### config.mk
export PLATFORM = ihp-sg13g2
export DESIGN_NAME = mem_arbiter
export DESIGN_NICKNAME = d
export VERILOG_FILES = /design/src/rtl/mem_arbiter.sv
export SDC_FILE = /design/constraint.sdc
export NUM_CORES = 1
export LEC_CHECK = 0
export BUFFER_PORTS_ARGS = -buffer_cell sg13g2_buf_4
export CAP_MARGIN = 30
export CORE_MARGIN = 22
export CORE_UTILIZATION = 49
export CTS_CLUSTER_DIAMETER = 80
export DETAILED_ROUTE_END_ITERATION = 12
export PLACE_DENSITY_LB_ADDON = 0.15
export REMOVE_ABC_BUFFERS = 1
export SLEW_MARGIN = 30
export SYNTH_ARGS = -nofsm -noshare
export SYNTH_HDL_FRONTEND = slang
export SYNTH_SLANG_ARGS = --single-unit
export TNS_END_PERCENT = 5
### constraint.sdc
create_clock -name clk -period 1.6 [get_ports clk]
set_clock_uncertainty 0.15 [all_clocks]
set_input_delay 0.32 -clock clk [delete_from_list [all_inputs] [get_ports clk]]
set_output_delay 0.32 -clock clk [all_outputs]
set_load 0.02 [all_outputs]
### src/rtl/mem_arbiter.sv
// Round-robin arbiter sharing one SDRAM controller port between NUM_REQ requesters.
// Handles one transaction at a time and returns the controller completion to the granted port.
//
// state | meaning
// IDLE  | waiting for mem_rdy and a requester; picks the next port after the last one served
// ISSUE | one-cycle mem_r_en/mem_w_en strobe with the registered address/data
// WAIT  | holding address/data until mem_cplt or timeout
// GAP   | one idle cycle so the finished requester can drop its enable
module mem_arbiter #(
  parameter int ADDR_WIDTH     = 24,
  parameter int DATA_WIDTH     = 16,
  parameter int NUM_REQ        = 3,
  parameter int TIMEOUT_CYCLES = 4096
) (
  input  logic                           clk,
  input  logic                           rst_n,
  input  logic [NUM_REQ*ADDR_WIDTH-1:0]  req_addr,
  input  logic [NUM_REQ*DATA_WIDTH-1:0]  req_data_in,
  input  logic [NUM_REQ-1:0]             req_r_en,
  input  logic [NUM_REQ-1:0]             req_w_en,
  output logic [NUM_REQ-1:0]             req_rdy,
  output logic [NUM_REQ-1:0]             req_cplt,
  output logic [DATA_WIDTH-1:0]          req_data_out,
  output logic [ADDR_WIDTH-1:0]          mem_addr,
  output logic [DATA_WIDTH-1:0]          mem_data_in,
  output logic                           mem_r_en,
  output logic                           mem_w_en,
  input  logic                           mem_rdy,
  input  logic                           mem_cplt,
  input  logic [DATA_WIDTH-1:0]          mem_data_out,
  output logic [1:0]                     grant_id,
  output logic                           busy,
  output logic                           timeout_err
);

  // A disabled timeout still needs a 1-bit counter to keep the declarations legal.
  localparam int TW = (TIMEOUT_CYCLES > 0) ? $clog2(TIMEOUT_CYCLES + 1) : 1;
  localparam logic [TW-1:0] TMO_LIMIT = TW'(TIMEOUT_CYCLES);

  typedef enum logic [1:0] {IDLE, ISSUE, WAIT, GAP} state_t;

  state_t                  state_q, state_d;
  logic [1:0]              grant_q, last_q, pick;
  logic [ADDR_WIDTH-1:0]   addr_q, pick_addr;
  logic [DATA_WIDTH-1:0]   data_q, pick_data;
  logic                    op_w_q, pick_w;
  logic [TW-1:0]           tmo_cnt_q;
  logic                    tmo_err_q;
  logic [NUM_REQ-1:0]      req_any;
  logic                    found, start, wait_tmo, done;
  int                      idx;

  // Scan starting one past the last served port so a persistent requester cannot win twice in a row.
  always_comb begin
    req_any = req_r_en | req_w_en;
    found   = 1'b0;
    pick    = '0;
    idx     = 0;
    for (int k = 1; k <= NUM_REQ; k++) begin
      idx = (int'(last_q) + k) % NUM_REQ;
      if (!found && req_any[idx]) begin
        found = 1'b1;
        pick  = 2'(idx);
      end
    end
    pick_addr = req_addr[int'(pick)*ADDR_WIDTH +: ADDR_WIDTH];
    pick_data = req_data_in[int'(pick)*DATA_WIDTH +: DATA_WIDTH];
    pick_w    = req_w_en[pick];
  end

  assign start    = (state_q == IDLE) && mem_rdy && found;
  assign wait_tmo = (TIMEOUT_CYCLES > 0) && (tmo_cnt_q == TMO_LIMIT);
  assign done     = (state_q == WAIT) && (mem_cplt || wait_tmo);

  always_ff @(posedge clk) begin
    if (!rst_n) state_q <= IDLE;
    else        state_q <= state_d;
  end

  always_comb begin
    state_d  = state_q;
    req_rdy  = '0;
    req_cplt = '0;
    mem_r_en = 1'b0;
    mem_w_en = 1'b0;
    busy     = 1'b0;
    case (state_q)
      IDLE: begin
        req_rdy = {NUM_REQ{mem_rdy}};
        if (start) state_d = ISSUE;
      end
      ISSUE: begin
        mem_r_en = ~op_w_q;
        mem_w_en = op_w_q;
        busy     = 1'b1;
        state_d  = WAIT;
      end
      WAIT: begin
        busy = 1'b1;
        if (done) begin
          req_cplt = NUM_REQ'(1) << grant_q;
          state_d  = GAP;
        end
      end
      GAP:     state_d = IDLE;
      default: state_d = IDLE;
    endcase
  end

  always_ff @(posedge clk) begin
    if (!rst_n) begin
      grant_q   <= '0;
      last_q    <= 2'(NUM_REQ - 1);
      addr_q    <= '0;
      data_q    <= '0;
      op_w_q    <= 1'b0;
      tmo_cnt_q <= '0;
      tmo_err_q <= 1'b0;
    end else begin
      if (start) begin
        grant_q <= pick;
        addr_q  <= pick_addr;
        data_q  <= pick_data;
        op_w_q  <= pick_w;
      end
      if (state_q == ISSUE) tmo_cnt_q <= '0;
      else if (state_q == WAIT && !done && tmo_cnt_q != '1) tmo_cnt_q <= tmo_cnt_q + 1'b1;
      if (done) begin
        last_q <= grant_q;
        // A completion arriving in the same cycle as the limit counts as success.
        if (!mem_cplt) tmo_err_q <= 1'b1;
      end
    end
  end

  assign req_data_out = mem_data_out;
  assign mem_addr     = addr_q;
  assign mem_data_in  = data_q;
  assign grant_id     = grant_q;
  assign timeout_err  = tmo_err_q;

endmodule

-- Yosys cells after proc, flatten, opt, wreduce, memory -nomap -nowiden
Index checks and enable logic that the tools add are counted.
- reduce and logical (&&, ||, !) cells: 16
- bitwise gates (word level): 4
- add/subtract/negate cells: 4
- multipliers: 1
- divide/modulo/power cells: 3
- order comparisons: 4
- equal/unequal tests: 7
- multiplexer cells: 26
- shift operators: 3
- operator list (cell ; count):
    $lt A32 B4 Y1 const B ; 3
    $mod A32 B3 Y32 const B ; 3
    $shiftx A72 B8 Y24 ; 1
    $shiftx A48 B7 Y16 ; 1
    $add A13 B1 Y13 const B ; 1
    $eq A13 B13 Y1 const B ; 1
    $mux W1 ; 13
    $ne A13 B13 Y1 const B ; 1
    $mux W2 ; 5
    $mux W3 ; 3
    $bmux W1 S2 ; 4
    $pmux W2 S4 ; 1
    $logic_and A1 B1 Y1 ; 7
    $add A2 B2 Y3 const B ; 2
    $eq A2 B2 Y1 const B ; 2
    $mul A2 B2 Y4 const B ; 1
    $ne A2 B2 Y1 const B ; 2
    $reduce_and A2 Y1 ; 2
    $reduce_or A2 Y1 ; 2
    $add A2 B1 Y3 const B ; 1
    $logic_not A1 Y1 ; 3
    $lt A2 B3 Y1 const B ; 1
    $not A1 Y1 ; 3
    $or A3 B3 Y3 ; 1
    4 further kinds ; 4
- register bits after elaboration: 61
- input bits: 146
- word-level logic and storage cells: 76

-- Logic depth before layout (Yosys ltp)
- depth after elaboration: 15
- gate-level depth with buffers: 8

-- Least setup slack after synthesis
No wires, ideal clock.
- kind: reg-to-output
- from: register tmo_cnt_q[5]
- to: output port req_cplt[0]
- slack: 0.129 ns
- required time: 1.130 ns
- stages on the path, launching flop included: 7
- arrival: 1.001 ns
- buffers on the path: 2
- cells stage by stage: dfrbpq_1 nor4_1 nand4_1 buf_4 a21o_1 buf_4 nor3_1
- longest elaborated chain between the ends: 5
- RTL lines (item ; line ; source):
    from (decl) ; 47 ; logic [TW-1:0] tmo_cnt_q;
    from (signal assigned) ; 127 ; else if (state_q == WAIT && !done && tmo_cnt_q != '1) tmo_cnt_q <= tmo_cnt_q + 1'b1;
    $eq A13 B13 Y1 ; 72 ; assign wait_tmo = (TIMEOUT_CYCLES > 0) && (tmo_cnt_q == TMO_LIMIT);
    $logic_or A1 B1 Y1 ; 73 ; assign done = (state_q == WAIT) && (mem_cplt || wait_tmo);
    $logic_and A1 B1 Y1 ; 73 ;
    $mux W3 ; 100 ; if (done) begin
    $mux W3 ; 87 ; case (state_q)
    to (decl) ; 22 ; output logic [NUM_REQ-1:0] req_cplt,
Every way passes these cells.

-- Worst setup path after layout
- from: register tmo_cnt_q[2]
- to: output port req_cplt[2]
Same word-level chain as after synthesis.

==> results.toml <==
[logic_synthesis]
ys_seq_area_share_pct = 41.01
yosys.area_share.xor_xnor_pct = 0.7968
muxShareOfSynthArea_pct = 10.21
synth_comb_area_leader = "compound AO/OA/AOI/OAI gates"
synth_area_leader_cell = "dfrbpq_1"
ys_warn_count = 1
synth_compound_area_share_pct = 21.09
syn_inst = 446
synthFlopType = "dfrbpq_1"
synth_cell_types = 33
synthesis.area_um2 = 7287
synth_top_area_share_pct = 41.01
synthTopCellsByArea = "dfrbpq_1, mux2_1, a21o_1"
syn_avg_cell_area_um2 = 16.34
synth_simple_gate_area_share_pct = 15.71
ys_seq_elements = 61

[placement]
post_dp_cell_area_um2 = 10420
dp_slack_ns = -0.06163
port_buffers = 181
dp.cells = 697
gp_congestion = 0.6063
dp_hpwl_um = 17880

[worst_setup_path]
critPathCapture = "req_cplt[2]"
startpoint = "tmo_cnt_q[2]"
path_class = "reg2out"
worstPathCellList = "nor4_2 > nand4_1 > a21o_2 > buf_1 > nor3_2 > buf_4"
crit_buf_inv = 2
rr_worst_depth = 15
startpoint_type = "flop"
r2r_end = "last_q[1]"
cpPeakStageDelay_ns = 0.20
crit_required_ns = 1.13
arrival_ns = 1.36
cpMaxStageDelayCell = "dfrbpq_2"
r2r_start = "tmo_cnt_q[2]"
crit_path_end_kind = "primary output"
worstPathMaxFanout = 4
worst-r2r-setup-slack_ns = -0.16
critPathTopFamily = "simple AND/OR/NAND/NOR gates"
crit_cells = 6

[drt]
firstDrtPassIters = 5
metal4WireLength_um = 1084
wl_metal2_um = 11700
wire_per_inst_um = 29.68
vias = 4276
metal3_length_um = 8931
detail_route.iter0.violations = 332
postRouteWirelength_um = 21730
drc = 0
vias_per_cell = 5.842
postRouteAntennaNets = 0

[die]
num_rows = 32
die_h_um = 165.9
taps = 0
start_util_pct = 49.60
die_w_um = 165.9
core_um2 = 14690
io-pin-count = 214
die_area_um2 = 27540

[grt]
grt_max_degree = 17
grt_pass1_vias = 4469
grt_pass1_wl_um = 32410
antenna_found_initial = 0
gr-usage-all-layers_pct = 10.55
overflow = 0

[power]
leakagePower_uw = 0.3278
irDropWorstVdd_mv = 10.00
p_per_area_nw_per_um2 = 401.9

[final_layout]
final_nets = 877
drive_above_1_share_pct = 34.43
design_area_um2 = 11040
stdcell_count = 732
syn_to_final_growth_pct = 51.44
seq_area_um2 = 3003
antenna_cells = 0
multi_input_area_um2 = 3533
fill_cells = 647

[status]
outcome = "finished, violations left"
violations = "fanout limit, setup timing"

[sta]
finalCriticalPeriod_ns = 1.829
slew_headroom_pct = 92.18
finalSetupViolCount = 4
max_freq_mhz = 546.7
hold_slack_ns = 0.02055
rsz0062_at_grt = "true"
final-hold-violation-count = 0
worst_pin_slew_ns = 0.1962
drv_fanout = 1
drv_slew = 0
fin_ws_ns = -0.2291
timing.final.crit_share_pct = 114.3

[clock_tree]
cts_root_buf = "buf_4"
cts_buffers = 17
cts.sinks = 61
htree_levels = 4
ctsHoldBuffers = 0
cts_tree = "built"
clk_latency_ns = 0.33
cts.clk_slew.worst_paths_ns = 0.03
cts_buffer_depth = 2

[hold_path]
min_path_type = "in2reg"

[flow_run]
max-cap-violations = 0
[metrics by stage]
| stage | TNS, ns | power [uW] | util [%] |
|---|---|---|---|
| floorplan | -46.66 | 2678 | - |
| global placement | -0.1452 | 3194 | 70.91 |
| detailed placement | -0.5664 | 3218 | 70.91 |
| CTS | -0.6222 | 4444 | 74.90 |
| global route | -1.181 | 4593 | 75.12 |
| finish | -0.8125 | 4435 | 75.12 |
[sequential cells by signal (all words and copies together) (netlist names)]
register and flops:
grant_id 2, last_q 2, mem_addr 24, mem_data_in 16, op_w_q 1, state_q 2
timeout_err 1, tmo_cnt_q 13
[timing repair]
action	CTS	global route
gates resized for setup	15	9
pin swaps	5	5
setup buffers	14	2
setup endpoints to repair	6	12
[layout make-up]
type | instances | share of cell area (%)
Sequential cell | 61 | 27.21
Timing Repair Buffer | 270 | 32.52
Tie cell | 61 | 4.012
Clock inverter | 3 | 0.1480
Multi-Input combinational cell | 310 | 32.01
Inverter | 10 | 0.5426
Clock buffer | 17 | 3.551
[cell usage after synthesis, types with 8 or more instances]
master	count
nand2_1	9
buf_2	12
buf_4	14
nand4_1	48
a21o_1	43
a21oi_1	53
and2_1	8
buf_8	10
buf_1	28
nor2_1	13
nand3_1	9
mux2_1	41
inv_1	9
dfrbpq_1	61
o21ai_1	53
[power by group]
group / switching [uW] / internal (uW)
combinational: 428 / 500
clock: 451 / 757
sequential: 59.2 / 2240
[worst min path at each step]
stage | to | startpoint | cells after the start
after floorplan | state_q[0] | state_q[0] | 1
after global placement | state_q[0] | state_q[0] | 1
after detailed placement | state_q[0] | state_q[0] | 1
after CTS | last_q[1] | rst_n | 2
after global routing | last_q[1] | rst_n | 2
final | last_q[1] | rst_n | 2
[logic make-up after synthesis]
group                  after synthesis
XOR/XNOR                             4
multiplexers                        41
buffers and inverters               74
other                                1
AND/OR/NAND/NOR                    114
AO/OA/AOI/OAI                      151
flip-flops                          61
[placed cells by master, fill, tap and decap left out, drive strengths merged, types with 9 or more instances in the layout]
cell	instances
o21ai	53
a21o	43
nor2	14
inv	13
tiehi	61
nand4	48
buf	287
nand3	9
dfrbpq	61
mux2	41
a21oi	54
nand2	9
[layer usage]
| metal | global-route usage (%) | up-vias | part of all wire [%] |
|---|---|---|---|
| Metal3 | 15.41 | 147 | 41 |
| Metal1 | - | 2179 | - |
| Metal2 | 27.55 | 1948 | 54 |
| Metal4 | 0.8142 | 2 | 5.0 |
| Metal5 | 0 | - | 0.023 |
(Power assumes the default switching activity.)
